File: src/rtl/serial_adder_pkg.sv
// Shared definitions for the digit-serial adder/subtractor.
package serial_adder_pkg;

    // State encodings.
    localparam logic [1:0] IDLE = 2'b00;
    localparam logic [1:0] RUN  = 2'b01;
    localparam logic [1:0] DONE = 2'b10;

    typedef enum logic [1:0] {
        StIdle = IDLE,
        StRun  = RUN,
        StDone = DONE
    } state_e;

    // Step counter width: clog2(steps), but never narrower than one bit.
    function automatic int unsigned cnt_width(input int unsigned steps);
        return (steps <= 1) ? 1 : $clog2(steps);
    endfunction

endpackage

File: src/rtl/serial_adder_digit_adder.sv
// Combinational DIGIT-bit ripple-carry adder built from full-adder cells.
module serial_adder_digit_adder #(
    parameter int unsigned DIGIT = 4
) (
    input  logic [DIGIT-1:0] a,
    input  logic [DIGIT-1:0] b,
    input  logic             ci,
    output logic [DIGIT-1:0] sum,
    output logic             co,
    output logic             c_msb   // carry into the top bit, for signed overflow
);

    logic [DIGIT:0] c;

    // Ripple the carry through one full-adder cell per bit.
    always_comb begin
        c    = '0;
        sum  = '0;
        c[0] = ci;
        for (int i = 0; i < int'(DIGIT); i++) begin
            sum[i]  = a[i] ^ b[i] ^ c[i];
            c[i+1]  = (a[i] & b[i]) | (a[i] & c[i]) | (b[i] & c[i]);
        end
        co    = c[DIGIT];
        c_msb = c[DIGIT-1];
    end

endmodule

File: src/rtl/serial_adder.sv
// Multi-cycle adder/subtractor processing DIGIT bits per clock with a registered carry.
module serial_adder
    import serial_adder_pkg::*;
#(
    parameter int unsigned WIDTH = 16,
    parameter int unsigned DIGIT = 4
) (
    input  logic             clk,
    input  logic             rst_n,
    input  logic             start,
    input  logic             sub,
    input  logic [WIDTH-1:0] a,
    input  logic [WIDTH-1:0] b,
    input  logic             cin,
    output logic             busy,
    output logic             done,
    output logic [WIDTH-1:0] s,
    output logic             cout,
    output logic             ovf
);

    localparam int unsigned STEPS = WIDTH / DIGIT;
    localparam int unsigned CW    = cnt_width(STEPS);
    localparam logic [CW-1:0] LAST = CW'(STEPS - 1);

    state_e           state_q, state_d;
    logic [WIDTH-1:0] a_q, a_d;
    logic [WIDTH-1:0] b_q, b_d;
    logic [WIDTH-1:0] s_q, s_d;
    logic [CW-1:0]    cnt_q, cnt_d;
    logic             carry_q, carry_d;
    logic             cout_q, cout_d;
    logic             ovf_q, ovf_d;

    logic [DIGIT-1:0] dsum;
    logic             dco;
    logic             dcmsb;

    serial_adder_digit_adder #(
        .DIGIT (DIGIT)
    ) u_digit (
        .a     (a_q[DIGIT-1:0]),
        .b     (b_q[DIGIT-1:0]),
        .ci    (carry_q),
        .sum   (dsum),
        .co    (dco),
        .c_msb (dcmsb)
    );

    // Next-state logic: operand capture on accepted start, one digit per RUN cycle.
    always_comb begin
        state_d = state_q;
        a_d     = a_q;
        b_d     = b_q;
        s_d     = s_q;
        cnt_d   = cnt_q;
        carry_d = carry_q;
        cout_d  = cout_q;
        ovf_d   = ovf_q;
        unique case (state_q)
            StIdle, StDone: begin
                if (start) begin
                    a_d     = a;
                    b_d     = sub ? ~b : b;
                    carry_d = sub ? 1'b1 : cin;
                    cnt_d   = '0;
                    state_d = StRun;
                end else begin
                    state_d = StIdle;
                end
            end
            StRun: begin
                a_d     = a_q >> DIGIT;
                b_d     = b_q >> DIGIT;
                // New digit enters at the top so the LSB digit ends up at bit 0.
                s_d     = (s_q >> DIGIT) | (WIDTH'(dsum) << (WIDTH - DIGIT));
                carry_d = dco;
                if (cnt_q == LAST) begin
                    cout_d  = dco;
                    ovf_d   = dco ^ dcmsb;
                    state_d = StDone;
                end else begin
                    cnt_d = cnt_q + CW'(1);
                end
            end
            default: state_d = StIdle;
        endcase
    end

    // State and datapath registers with asynchronous clear.
    always_ff @(posedge clk or negedge rst_n) begin
        if (!rst_n) begin
            state_q <= StIdle;
            a_q     <= '0;
            b_q     <= '0;
            s_q     <= '0;
            cnt_q   <= '0;
            carry_q <= 1'b0;
            cout_q  <= 1'b0;
            ovf_q   <= 1'b0;
        end else begin
            state_q <= state_d;
            a_q     <= a_d;
            b_q     <= b_d;
            s_q     <= s_d;
            cnt_q   <= cnt_d;
            carry_q <= carry_d;
            cout_q  <= cout_d;
            ovf_q   <= ovf_d;
        end
    end

    assign busy = (state_q == StRun);
    assign done = (state_q == StDone);
    assign s    = s_q;
    assign cout = cout_q;
    assign ovf  = ovf_q;

endmodule

File: config.mk
export PLATFORM = asap7
export DESIGN_NAME = serial_adder
export DESIGN_NICKNAME = d
export VERILOG_FILES = /design/src/rtl/serial_adder_pkg.sv /design/src/rtl/serial_adder_digit_adder.sv /design/src/rtl/serial_adder.sv
export SDC_FILE = /design/constraint.sdc
export NUM_CORES = 1
export LEC_CHECK = 0
export ABC_AREA = 1
export BUFFER_PORTS_ARGS = -buffer_cell BUFx2_ASAP7_75t_R
export CAP_MARGIN = 15
export CORE_MARGIN = 3
export CORE_UTILIZATION = 25
export CORNER = BC
export CTS_CLUSTER_DIAMETER = 8
export DETAILED_ROUTE_END_ITERATION = 7
export HOLD_SLACK_MARGIN = 5.0
export PLACE_DENSITY = 0.42
export SYNTH_ARGS = -nofsm -noshare
export SYNTH_HDL_FRONTEND = slang
export SYNTH_HIERARCHICAL = 1
export SYNTH_MINIMUM_KEEP_SIZE = 0
export SYNTH_SLANG_ARGS = --single-unit
File: constraint.sdc
# times in ps, capacitances in fF
create_clock -name clk -period 220 [get_ports clk]
set_clock_uncertainty 20 [all_clocks]
set_input_delay 66 -clock clk [delete_from_list [all_inputs] [get_ports clk]]
set_output_delay 66 -clock clk [all_outputs]
set_load 5 [all_outputs]
# ---- After elaboration in Yosys (flattened, before gate mapping)
# Cells that the tools add are included.
dict set report classes {
  n_addsub 1
  eq_ne 6
  muxes 14
  n_bitwise 31
  reduce_logical 6
}
# operator n
set op_table {}
lappend op_table {{case mux 16 bit (2 select lines)} 2}
lappend op_table {{2-to-1 mux 16 bit} 3}
lappend op_table {{inverter 16 bit} 1}
lappend op_table {{bitwise OR 12 x 16 -> 16 bit} 1}
lappend op_table {{AND 1 bit} 12}
lappend op_table {{bitwise XOR 1 bit} 9}
lappend op_table {{bitwise OR 1 bit} 8}
lappend op_table {{case mux 2 bit (2 select lines)} 2}
lappend op_table {{2-to-1 mux 2 bit} 3}
lappend op_table {{equality test 2 bit (second input constant)} 2}
lappend op_table {{!= test 2 bit (second input constant)} 2}
lappend op_table {{AND reduction 2 bit} 2}
lappend op_table {{2-to-1 mux 1 bit} 3}
lappend op_table {{AND reduction 3 bit} 1}
lappend op_table {{adder 2 x 1 -> 2 bit (second input constant)} 1}
lappend op_table {{equality test 2 x 1 -> 1 bit (second input constant)} 1}
lappend op_table {{logical NOT 2 bit} 1}
lappend op_table {{!= test 2 x 1 -> 1 bit (second input constant)} 1}
lappend op_table {{case mux 1 bit (2 select lines)} 1}
lappend op_table {{nonzero test 2 bit} 1}
lappend op_table {{OR reduction 2 bit} 1}
dict set report totals {
  ff_bits 55
  in_bits 37
  output_inout_bits 20
  word_cells 66
}

# ---- Longest topological paths before layout
# Gate-level depths: netlist (run 1).
dict set report depth {
  depth_word 13
  depth_mapped 11
}

# ---- By module
# The synthesis (run 1) kept the hierarchy.
# module n_inst cells_each area_per_inst_um2 seq_area_each_um2
set by_module_without_submodules {}
lappend by_module_without_submodules {serial_adder 1 294 44.323 20.849}
lappend by_module_without_submodules {serial_adder_digit_adder 1 12 1.400 0.000}

# ---- Worst setup path after synthesis (run 1)
# No wires, ideal clock.
dict set report synth_path {
  path_type {reg2reg}
  start {reg b_q[0]}
  end {reg s_q[15] (netlist: s[15])}
  arrival_time_ps 207.8
  required_time_ps 185.2
  slack_ps -22.5
  path_stages_with_launch 11
  synth_period_minus_slack_ps 242.5
  path_cell_list {DFFASRHQNx1 INVx1 FAx1 INVx3 FAx1 INVx3 FAx1 INVx3 FAx1 INVx3 AO21x1}
}
dict set report synth_between {
  elab_chain_len 11
  elab_cells_between_ends 14
  cone_classes {bitwise: 14}
}
# item line
set synth_lines {}
lappend synth_lines {{start, declared} serial_adder.sv:28} ;# logic [WIDTH-1:0] b_q, b_d;
lappend synth_lines {{start signal, assigned} serial_adder.sv:95} ;# b_q <= '0;
lappend synth_lines {{start signal, assigned} serial_adder.sv:104} ;# b_q <= b_d;
lappend synth_lines {{AND 1 bit} serial_adder_digit_adder.sv:22} ;# c[i+1] = (a[i] & b[i]) | (a[i] & c[i]) | (b[i] & c[i]);
lappend synth_lines {{bitwise OR 1 bit} serial_adder_digit_adder.sv:22}
lappend synth_lines {{bitwise OR 1 bit (*)} serial_adder_digit_adder.sv:22}
lappend synth_lines {{AND 1 bit} serial_adder_digit_adder.sv:22}
lappend synth_lines {{bitwise OR 1 bit} serial_adder_digit_adder.sv:22}
lappend synth_lines {{bitwise OR 1 bit (*)} serial_adder_digit_adder.sv:22}
lappend synth_lines {{AND 1 bit} serial_adder_digit_adder.sv:22}
lappend synth_lines {{bitwise OR 1 bit} serial_adder_digit_adder.sv:22}
lappend synth_lines {{bitwise OR 1 bit (*)} serial_adder_digit_adder.sv:22}
lappend synth_lines {{via dcmsb} serial_adder.sv:37} ;# logic dcmsb;
lappend synth_lines {{bitwise XOR 1 bit (*)} serial_adder_digit_adder.sv:21} ;# sum[i] = a[i] ^ b[i] ^ c[i];
lappend synth_lines {{via dsum[3]} serial_adder.sv:35} ;# logic [DIGIT-1:0] dsum;
lappend synth_lines {{bitwise OR 12 x 16 -> 16 bit (*)} serial_adder.sv:76} ;# s_d = (s_q >> DIGIT) | (WIDTH'(dsum) << (WIDTH - DIGIT));
lappend synth_lines {{end signal, assigned} serial_adder.sv:96} ;# s_q <= '0;
lappend synth_lines {{end signal, assigned} serial_adder.sv:105} ;# s_q <= s_d;
lappend synth_lines {{end, declared} serial_adder.sv:29} ;# logic [WIDTH-1:0] s_q, s_d;
# The timed path passes the listed nets; every way through them passes the cells marked *.
# A chain may end at the register's enable or synchronous reset.

# ---- Worst setup path in the final report (run 1)
dict set report layout_path {
  start {reg a_q[0]}
  end {reg s_q[15] (netlist: s[15])}
}
dict set report layout_between {
  elab_chain_len 11
  elab_cells_between_ends 14
  cone_classes {bitwise: 14}
}
# item line
set layout_lines {}
lappend layout_lines {{start, declared} serial_adder.sv:27} ;# logic [WIDTH-1:0] a_q, a_d;
lappend layout_lines {{start signal, assigned} serial_adder.sv:94} ;# a_q <= '0;
lappend layout_lines {{start signal, assigned} serial_adder.sv:103} ;# a_q <= a_d;
lappend layout_lines {{AND 1 bit} serial_adder_digit_adder.sv:22}
lappend layout_lines {{bitwise OR 1 bit (*) (2 in series)} serial_adder_digit_adder.sv:22}
lappend layout_lines {{AND 1 bit} serial_adder_digit_adder.sv:22}
lappend layout_lines {{bitwise OR 1 bit} serial_adder_digit_adder.sv:22}
lappend layout_lines {{bitwise OR 1 bit (*)} serial_adder_digit_adder.sv:22}
lappend layout_lines {{AND 1 bit} serial_adder_digit_adder.sv:22}
lappend layout_lines {{bitwise OR 1 bit} serial_adder_digit_adder.sv:22}
lappend layout_lines {{bitwise OR 1 bit (*)} serial_adder_digit_adder.sv:22}
lappend layout_lines {{via dcmsb} serial_adder.sv:37}
lappend layout_lines {{bitwise XOR 1 bit (*)} serial_adder_digit_adder.sv:21}
lappend layout_lines {{via dsum[3]} serial_adder.sv:35}
lappend layout_lines {{bitwise OR 12 x 16 -> 16 bit (*)} serial_adder.sv:76}
# Marked as above.

==> results.sh, run 1 <==
export IMPL_status="finished, violations left"
export IMPL_violations="negative setup slack"
export IMPL_synth_simple_gate_area_share_pct=25.3
export IMPL_grt_ovfl_total=0
export IMPL_rsz0062_at_grt="true"
export IMPL_cts_buffers=5
export IMPL_wl_m2_um=375
export IMPL_slew_limit_headroom_pct=79.7
export IMPL_grt_pass1_vias=2570
export IMPL_postLayoutCellArea_um2=57.8
export IMPL_netlist_top_cell_by_area="DFFASRHQNx1"
export IMPL_synthesis_area_um2=45.7
export IMPL_worstPathArrival_ps=263
export IMPL_core_region_area_um2=178
export IMPL_die_area_um2=381
export IMPL_worst_ir_drop_vdd_uv=13000
export IMPL_port_buffers=56
export IMPL_drc_errors=0
export IMPL_synthFlopType="DFFASRHQNx1"
export IMPL_clkSlewWorstSetupHoldPaths_ps=25
export IMPL_grt_pass1_wl_um=1430
export IMPL_p_leak_nw=27.9
export IMPL_pwr_share_clk_pct=8.4
export IMPL_seq_power_share_pct=29.4
export IMPL_cts_root_buf="BUFx4"
export IMPL_wl_um=946
export IMPL_htreeDepth=2
export IMPL_ys_warn_count=33
export IMPL_viasPerCell=5.15
export IMPL_setup_viol=6
export IMPL_async_flop_share_pct=100
export IMPL_dpl_cell_count=518
export IMPL_synth_area_leaders="DFFASRHQNx1 46%, NAND3x1 8.4%, NAND2x1 8.2%"
export IMPL_final_util_pct=32.5
export IMPL_synth_comb_area_leader="simple AND/OR/NAND/NOR gates"
export IMPL_syn2layout_area_growth_pct=26.3
export IMPL_critPathSlowestCell="FAx1"
export IMPL_grt_start_max_net_pins=27
export IMPL_die_width_um=19.5
export IMPL_drive_gt1_share_pct=32.5
export IMPL_swShare_pct=47.2
export IMPL_power_frac_comb_pct=62.3
export IMPL_cellPowerDensity_nw_per_um2=41700
export IMPL_maxSlewViolCount=0
export IMPL_p_total_mw=2.41
export IMPL_synth_top_area_share_pct=45.6
export IMPL_synth_cells=306
export IMPL_cp_max_fo=2
export IMPL_critPathLaunchType="register"
export IMPL_die_h_um=19.5
export IMPL_numClockSinks=55
export IMPL_worstPathRequired_ps=233
export IMPL_m3WireLength_um=383
export IMPL_dr_pass1_iters=3
export IMPL_power_switching_mw=1.14
export IMPL_start_util_pct=25.7
export IMPL_ys_ff_latch=55
export IMPL_nets=483
export IMPL_finalCritPeriodShare_pct=114
export IMPL_synth_compound_area_share_pct=11.0
export IMPL_setup_slack_ps=-29.7
export IMPL_path_class="register to register"
export IMPL_synthTopCellsByCount="59 x INVx1, 55 x DFFASRHQNx1, 43 x NAND2x1"
export IMPL_slowest_delay_ps=46
export IMPL_stdcell_count=541
export IMPL_num_io_pins=57
export IMPL_dpl_hpwl_um=740
export IMPL_placed_area_um2=55.5
export IMPL_synth_most_common_cell="INVx1"
export IMPL_vias=2787
export IMPL_tns_ps=-89.2
export IMPL_timing_fmax_mhz=4000
export IMPL_syn_area_per_cell_um2=0.149
export IMPL_post_drt_wl_per_cell_um=1.75
export IMPL_rows=49
export IMPL_final_hold_viol_count=0
export IMPL_yosys_cell_types_count=24
export IMPL_crit_chain="INVx2 > FAx1 > INVx3 > FAx1 > INVx3 > FAx1 > INVx3 > FAx1 > INVx3 > AO21x1"
export IMPL_p_int_mw=1.27
export IMPL_insertion_delay_ps=47
export IMPL_synth_xor_area_share_pct=5.96
export IMPL_end_kind="register"
export IMPL_hp_class="primary input to register"
export IMPL_drv_cap=0
export IMPL_dr_first_iter_drc_count=51
export IMPL_tritoncts="built"
export IMPL_seq_area_frac_synth_pct=45.6
export IMPL_final_min_clock_period_ps=250
export IMPL_gr_usage_all_layers_pct=3.04
export IMPL_synth_adder_area_share_pct=1.79
export IMPL_diodes=0
export IMPL_hold_slack_ps=7.87
export IMPL_finalWeightedCongestion=0.514
export IMPL_tightest_slew_ps=64.8
export IMPL_dr_wl_m4_um=136
export IMPL_clockBufferDepth=2
export IMPL_drtAntennaViolNets=0
export IMPL_post_place_ws_ps=-25.6
-- per-layer routing --
metal	part of all wire, %	track usage (%)	vias to the layer above
M3	40	4.89	106
M4	14	2.48	32
M1	-	-	1128
M5	5.3	1.38	0
M2	40	6.39	1521
M6	0	0	0
M7	0	0	-
-- state kept, by name (all words and copies together) (netlist names) --
register	cells
cout	1
cnt_q	2
b_q	16
state_q	2
a_q	16
carry_q	1
ovf	1
s	16
-- power groups by stage --
stage | Sequential, mW | Clock (mW) | Combinational [mW]
2_1_floorplan | 0.724 | 0 | 1.21
3_5_place_dp | 0.728 | 0 | 1.44
3_3_place_gp | 0.727 | 0 | 1.43
6_report | 0.708 | 0.202 | 1.50
4_1_cts | 0.715 | 0.209 | 1.48
5_1_grt | 0.717 | 0.219 | 1.59
-- cells by family (layout without fill, tap and decap cells) --
kind of cell             after synthesis  after routing
AO/OA/AOI/OAI                         42             42
other                                  1             55
XOR/XNOR                              17             17
flip-flops                            55             55
buffers and inverters                 84            167
AND/OR/NAND/NOR                      103            103
adder cells (fa/ha/maj)                4              4
-- worst paths after layout --
| check | startpoint | to | slack [ps] | depth (start not counted) |
|---|---|---|---|---|
| min in group asynchronous | rst_n | ovf$_DFFE_PN0P_ | 15 | 2 |
| max in group asynchronous | rst_n | s[10]$_DFFE_PN0P_ | 118 | 3 |
| setup / recovery | a_q[0]$_DFFE_PN0P_ | s[15]$_DFFE_PN0P_ | -30 | 10 |
| hold reg to reg | a_q[15]$_DFFE_PN0P_ | a_q[15]$_DFFE_PN0P_ | 18 | 1 |
| setup reg to reg | a_q[0]$_DFFE_PN0P_ | s[15]$_DFFE_PN0P_ | -30 | 10 |
| hold / removal | a[5] | a_q[5]$_DFFE_PN0P_ | 8 | 3 |
-- critical path, delay by kind of cell, from the launching register on --
kind	cells	cell delay, ps
DFF	1	45
buffers and inverters	5	43
AOI/OAI and AO/OA	1	13
adders and majority gates	4	113
-- placed cells by master (no fill, tap or decap), types with 6 or more instances in the layout --
cell / synthesis / routed
NAND2x2: 13 / 13
INVx1: 59 / 55
INVx3: 8 / 9
XOR2x2: 12 / 12
BUFx2: 9 / 60
DFFASRHQNx1: 55 / 55
NAND3x1: 24 / 24
TIEHIx1: 1 / 55
OAI22x1: 8 / 8
NOR2x1: 21 / 21
AOI22x1: 13 / 13
AO21x1: 17 / 17
BUFx3: 2 / 24
BUFx6f: 0 / 6
NAND2x1: 43 / 43
-- area by class of cell --
cell class / instances / area (um^2)
Multi-Input combinational cell: 166 / 20.1
Timing Repair Buffer: 89 / 7.28
Sequential cell: 55 / 20.8
Fill cell: 843 / 120
Inverter: 70 / 3.44
Tap cell: 98 / 2.86
Clock buffer: 6 / 0.583
Clock inverter: 2 / 0.204
Tie cell: 55 / 2.41
-- timing repair --
item                                   4_1_cts  5_1_grt
endpoints found under the hold margin       12        4
resized for setup                            9        0
pin swaps                                    2        0
setup endpoints to repair                    6       11
setup buffers                                3        7
hold buffers                                 1        4
No activity file was read; power rests on OpenSTA's default activity.
==> run 2, diff against run 1 <==
--- a/config.mk
+++ b/config.mk
@@ -13,8 +13,9 @@
 export CORNER = BC
 export CTS_CLUSTER_DIAMETER = 8
 export DETAILED_ROUTE_END_ITERATION = 7
+export GPL_TIMING_DRIVEN = 0
 export HOLD_SLACK_MARGIN = 5.0
-export PLACE_DENSITY = 0.42
+export PLACE_DENSITY = 0.41
 export SYNTH_ARGS = -nofsm -noshare
 export SYNTH_HDL_FRONTEND = slang
 export SYNTH_HIERARCHICAL = 1
==> constraint.sdc (replaced) <==
# times in ps, capacitances in fF
create_clock -name clk -period 255 [get_ports clk]
set_clock_uncertainty 20 [all_clocks]
set_input_delay 76.5 -clock clk [delete_from_list [all_inputs] [get_ports clk]]
set_output_delay 76.5 -clock clk [all_outputs]
set_load 5 [all_outputs]
==> run 2 against run 1 <==
- the flow now finishes without violations
- cell area shrank 3.0%
- sequential share of layout area grew 1.1 points
- count of clock-buffer cells in the layout is the same
- register-to-register slack gained 32 ps
- hold slack gained 9.6 ps
- flip-flop and latch count is the same
- worst setup slack gained 32 ps
- critical path depth is the same
- sequential power shrank 13%
- global-route usage grew 0.18 points
- maximum frequency shrank 1.1%
- non-clock buffer count shrank 15
- critical endpoint unchanged
- highest routed layer unchanged
==> results.sh, run 2 (synthesis results as in run 1) <==
export IMPL_final_util_pct=31.5
export IMPL_num_io_pins=57
export IMPL_worstPathRequired_ps=267
export IMPL_maxSlewViolCount=0
export IMPL_finalCritPeriodShare_pct=99.1
export IMPL_rsz0062_at_grt="true"
export IMPL_core_region_area_um2=178
export IMPL_layout_cells_most_common="BUFx2"
export IMPL_grt_ovfl_total=0
export IMPL_fill_cells=881
export IMPL_die_h_um=19.5
export IMPL_drive_gt1_share_pct=29.3
export IMPL_final_hold_viol_count=0
export IMPL_nets=468
export IMPL_cts_root_buf="BUFx4"
export IMPL_critPathLaunchType="register"
export IMPL_dr_wl_m4_um=125
export IMPL_slew_limit_headroom_pct=35.5
export IMPL_wl_um=980
export IMPL_slowest_delay_ps=47
export IMPL_viasPerCell=5.13
export IMPL_drv_cap=0
export IMPL_worstPathArrival_ps=265
export IMPL_syn2layout_area_growth_pct=22.5
export IMPL_drc_errors=0
export IMPL_tritoncts="built"
export IMPL_htreeDepth=2
export IMPL_m3WireLength_um=391
export IMPL_wl_m2_um=405
export IMPL_vias=2689
export IMPL_post_place_ws_ps=1.73
export IMPL_cellPowerDensity_nw_per_um2=36000
export IMPL_dr_pass1_iters=4
export IMPL_post_drt_wl_per_cell_um=1.87
export IMPL_start_util_pct=25.7
export IMPL_cp_max_fo=2
export IMPL_seqCellArea_um2=20.8
export IMPL_gr_usage_all_layers_pct=3.22
export IMPL_hp_class="register to register"
export IMPL_multi_input_area_um2=20.1
export IMPL_stdcell_count=524
export IMPL_worst_ir_drop_vdd_uv=7040
export IMPL_rows=49
export IMPL_p_leak_nw=26.4
export IMPL_dr_first_iter_drc_count=44
export IMPL_grt_pass1_wl_um=1500
export IMPL_grt_start_max_net_pins=56
export IMPL_dpl_hpwl_um=737
export IMPL_tightest_slew_ps=206
export IMPL_numClockSinks=55
export IMPL_die_area_um2=381
export IMPL_status="complete, no violations"
export IMPL_port_buffers=55
export IMPL_crit_chain="INVx2 > FAx1 > INVx3 > FAx1 > INVx3 > FAx1 > INVx3 > FAx1 > INVx3 > AO21x1"
export IMPL_final_min_clock_period_ps=253
export IMPL_insertion_delay_ps=45
export IMPL_dpl_cell_count=513
export IMPL_die_width_um=19.5
export IMPL_clkSlewWorstSetupHoldPaths_ps=22
export IMPL_clockBufferDepth=2
export IMPL_end_kind="register"
export IMPL_final_cell_mix="64 x BUFx2, 57 x INVx1, 55 x DFFASRHQNx1, 55 x TIEHIx1, 43 x NAND2x1"
export IMPL_diodes=0
export IMPL_drtAntennaViolNets=0
export IMPL_path_class="register to register"
export IMPL_setup_slack_ps=2.40
export IMPL_setup_viol=0
export IMPL_timing_fmax_mhz=3960
export IMPL_critPathSlowestCell="FAx1"
export IMPL_grt_pass1_vias=2667
export IMPL_cts_buffers=5
export IMPL_finalWeightedCongestion=0.510
-- run 2: final timing paths --
path | from | endpoint | slack (ps) | cells after the start
hold / removal | b_q[12]$_DFFE_PN0P_ | b_q[12]$_DFFE_PN0P_ | 17 | 1
min in group asynchronous | rst_n | s[7]$_DFFE_PN0P_ | 42 | 1
max in group asynchronous | rst_n | b_q[7]$_DFFE_PN0P_ | 126 | 1
hold reg to reg | b_q[12]$_DFFE_PN0P_ | b_q[12]$_DFFE_PN0P_ | 17 | 1
setup / recovery | b_q[0]$_DFFE_PN0P_ | s[15]$_DFFE_PN0P_ | 2 | 10
setup reg to reg | b_q[0]$_DFFE_PN0P_ | s[15]$_DFFE_PN0P_ | 2 | 10
-- run 2: per-layer routing --
layer / up-vias / track usage [%] / part of all wire [%]
M7: - / 0 / 0
M6: 0 / 0 / 0
M5: 0 / 1.53 / 5.8
M4: 30 / 2.37 / 13
M3: 94 / 5.27 / 40
M2: 1468 / 6.86 / 41
M1: 1097 / - / -
-- run 2: report_power, final --
group          switching (mW)  internal [mW]  total (mW)  leakage, nW
clock                   0.102         0.0528       0.154        0.424
combinational           0.780          0.464        1.24         19.7
sequential             0.0832          0.536       0.619         6.20
total                   0.965           1.05        2.02         26.4
-- run 2: cell type report --
cell class	count	area share, %
Timing Repair Buffer	61	8.09
Clock buffer	6	1.04
Tie cell	55	4.29
Buffer	13	2.24
Inverter	70	6.06
Tap cell	98	5.10
Multi-Input combinational cell	166	35.9
Sequential cell	55	37.2
-- run 2: worst max-delay path, delay by kind of cell (launching register included) --
family,cells,cell delay (ps)
adder cells (fa/ha/maj),4,116
buffers and inverters,5,45
flip-flops,1,44
AO/OA/AOI/OAI,1,13
-- run 2: metrics by stage --
stage	hold slack, ps	instance area [um^2]	TNS [ps]	power [mW]
5_1_grt	18.2	56.0	-6.04	2.12
2_1_floorplan	16.2	48.1	0	1.67
3_3_place_gp	17.2	55.0	0	1.85
6_report	17.5	56.0	0	2.02
4_1_cts	17.9	55.7	0	2.03
3_5_place_dp	17.6	55.0	0	1.86
-- run 2: what timing repair did --
action	4_1_cts	5_1_grt
endpoints found under the hold margin	0	0
resized for setup	2	0
endpoints found under the setup margin	2	4
pin swaps	4	3
hold buffers	0	0
setup buffers	2	4
==> run 3, diff against run 2 <==
--- a/config.mk
+++ b/config.mk
@@ -5,7 +5,6 @@
 export SDC_FILE = /design/constraint.sdc
 export NUM_CORES = 1
 export LEC_CHECK = 0
-export ABC_AREA = 1
 export BUFFER_PORTS_ARGS = -buffer_cell BUFx2_ASAP7_75t_R
 export CAP_MARGIN = 15
 export CORE_MARGIN = 3
==> run 3 against run 2 <==
- the run now ends with negative setup slack unresolved
- combinational power fell by 6%
- maximum frequency fell by 4.8%
- sequential power fell by 3%
- cell area fell by 8.0%
- via count rose by 5.3%
- die area fell by 8.4%
- critical path depth rose by 1
- critical path type unchanged
- critical endpoint unchanged
- highest routed layer unchanged
==> results.sh, run 3 <==
export IMPL_slowest_delay_ps=45
export IMPL_pwr_share_clk_pct=9.5
export IMPL_p_int_mw=1.16
export IMPL_cp_max_fo=2
export IMPL_dpl_hpwl_um=762
export IMPL_tightest_slew_ps=188
export IMPL_nets=434
export IMPL_grt_ovfl_total=0
export IMPL_netlist_top_cell_by_area="DFFASRHQNx1"
export IMPL_p_leak_nw=23.6
export IMPL_setup_viol=2
export IMPL_gr_usage_all_layers_pct=3.53
export IMPL_synthFlopType="DFFASRHQNx1"
export IMPL_power_frac_comb_pct=59.6
export IMPL_setup_slack_ps=-10.2
export IMPL_crit_chain="INVx2 > FAx1 > INVx3 > FAx1 > INVx3 > FAx1 > INVx3 > FAx1 > INVx3 > AND3x1 > AO21x1"
export IMPL_highest_layer="M5"
export IMPL_port_buffers=55
export IMPL_worstPathArrival_ps=278
export IMPL_die_h_um=18.7
export IMPL_maxSlewViolCount=0
export IMPL_synth_area_leaders="DFFASRHQNx1 52%, XOR2x2 6.8%, AO32x1 6.1%"
export IMPL_diodes=0
export IMPL_cellPowerDensity_nw_per_um2=37600
export IMPL_timing_fmax_mhz=3770
export IMPL_die_width_um=18.7
export IMPL_clockBufferDepth=2
export IMPL_final_hold_viol_count=0
export IMPL_synthesis_area_um2=40.3
export IMPL_htreeDepth=2
export IMPL_rsz0062_at_grt="true"
export IMPL_fill_cells=828
export IMPL_critPathSlowestCell="DFFASRHQNx1"
export IMPL_seq_power_share_pct=30.9
export IMPL_r2r_slack_ps=-10
export IMPL_tritoncts="built"
export IMPL_critPathLaunchType="register"
export IMPL_status="finished, violations left"
export IMPL_syn2layout_area_growth_pct=28.0
export IMPL_path_buf_inv=5
export IMPL_ys_ff_latch=55
export IMPL_core_region_area_um2=157
export IMPL_swShare_pct=40.3
export IMPL_p_total_mw=1.94
export IMPL_synth_compound_area_share_pct=18.9
export IMPL_async_flop_share_pct=100
export IMPL_numClockSinks=55
export IMPL_finalWeightedCongestion=0.530
export IMPL_wl_um=1020
export IMPL_cts_buffers=5
export IMPL_multi_input_area_um2=14.6
export IMPL_seq_area_frac_synth_pct=51.8
export IMPL_layout_cells_most_common="BUFx2"
export IMPL_worst_ir_drop_vdd_uv=6370
export IMPL_m3WireLength_um=439
export IMPL_drv_cap=0
export IMPL_insertion_delay_ps=47
export IMPL_ys_warn_count=33
export IMPL_dr_first_iter_drc_count=82
export IMPL_seqCellArea_um2=20.8
export IMPL_synth_adder_area_share_pct=2.03
export IMPL_rows=46
export IMPL_synth_simple_gate_area_share_pct=8.40
export IMPL_wl_m2_um=395
export IMPL_cts_root_buf="BUFx4"
export IMPL_grt_pass1_vias=2606
export IMPL_drtAntennaViolNets=0
export IMPL_grt_start_max_net_pins=56
export IMPL_path_class="register to register"
export IMPL_hold_slack_ps=21.1
export IMPL_synth_xor_area_share_pct=6.77
export IMPL_violations="negative setup slack"
export IMPL_final_min_clock_period_ps=265
export IMPL_clkSlewWorstSetupHoldPaths_ps=23
export IMPL_synthTopCellsByCount="55 x DFFASRHQNx1, 54 x INVx1, 21 x AO32x1"
export IMPL_viasPerCell=5.83
export IMPL_final_cell_mix="58 x BUFx2, 55 x DFFASRHQNx1, 55 x TIEHIx1"
export IMPL_drive_gt1_share_pct=36.0
export IMPL_num_io_pins=57
export IMPL_worstPathRequired_ps=268
export IMPL_power_switching_mw=0.781
export IMPL_finalCritPeriodShare_pct=104
export IMPL_dr_wl_m4_um=134
export IMPL_hold_buffers=0
export IMPL_start_util_pct=25.7
export IMPL_dr_pass1_iters=4
export IMPL_drc_errors=0
export IMPL_synth_most_common_cell="DFFASRHQNx1"
export IMPL_post_drt_wl_per_cell_um=2.10
export IMPL_synth_cells=266
export IMPL_yosys_cell_types_count=25
export IMPL_syn_area_per_cell_um2=0.151
export IMPL_synth_top_area_share_pct=51.8
export IMPL_grt_pass1_wl_um=1490
export IMPL_end_kind="register"
export IMPL_vias=2831
export IMPL_slew_limit_headroom_pct=41.2
export IMPL_synth_comb_area_leader="compound AO/OA/AOI/OAI gates"
export IMPL_die_area_um2=349
export IMPL_cp_top_family="adder cells"
export IMPL_hp_class="register to register"
==> run 3: worst paths after layout <==
path | startpoint | endpoint | depth (start not counted)
setup / recovery | a_q[0]$_DFFE_PN0P_ | s[15]$_DFFE_PN0P_ | 11
hold / removal | cnt_q[1]$_DFFE_PN0P_ | cnt_q[1]$_DFFE_PN0P_ | 1
setup reg to reg | a_q[0]$_DFFE_PN0P_ | s[15]$_DFFE_PN0P_ | 11
hold reg to reg | cnt_q[1]$_DFFE_PN0P_ | cnt_q[1]$_DFFE_PN0P_ | 1
max in group asynchronous | rst_n | a_q[15]$_DFFE_PN0P_ | 1
min in group asynchronous | rst_n | s[7]$_DFFE_PN0P_ | 1
==> run 3: through the flow <==
stage                     cells  util, %  instance area [um^2]  setup slack (ps)  setup TNS, ps
after global placement      467     31.4                  49.3             -9.77          -18.6
final                       486     32.8                  51.5             -10.2          -19.4
after detailed placement    467     31.4                  49.3             -10.0          -19.0
after CTS                   479     32.4                  50.8             -11.3          -30.2
after floorplan             320        -                  42.6            -0.379         -0.379
after global routing        486     32.8                  51.5             -20.0          -51.4
==> run 3: cell families after synthesis <==
kind of cell / after synthesis
AOI/OAI and AO/OA: 68
xor gates and xnor gates: 17
adders and majority gates: 4
buffers and inverters: 83
DFF: 55
other: 1
and+or+nand+nor: 38
==> run 3: power groups by stage <==
stage	clock network [mW]	registers (mW)	logic, mW
2_1_floorplan	0	0.607	0.901
3_3_place_gp	0	0.612	1.09
3_5_place_dp	0	0.612	1.09
4_1_cts	0.190	0.602	1.14
5_1_grt	0.197	0.606	1.22
6_report	0.184	0.600	1.16
==> run 3: final cells by class <==
class	count	area share, %
Inverter	64	6.11
Multi-Input combinational cell	127	28.3
Timing Repair Buffer	68	10.2
Clock buffer	6	1.33
Buffer	17	3.42
Clock inverter	2	0.368
Sequential cell	55	40.5
Tap cell	92	5.21
Tie cell	55	4.67
==> run 3: layer usage <==
metal	GRT usage, %	vias to the layer above
M2	7.30	1590
M7	0	-
M3	6.27	131
M6	0	0
M1	-	1078
M5	1.47	0
M4	2.38	32
==> run 3: repair_timing <==
item / 4_1_cts / 5_1_grt
endpoints found under the setup margin: 4 / 4
pin swaps: 3 / 1
setup buffers: 6 / 7
gates cloned: 0 / 0
resized for setup: 12 / 5
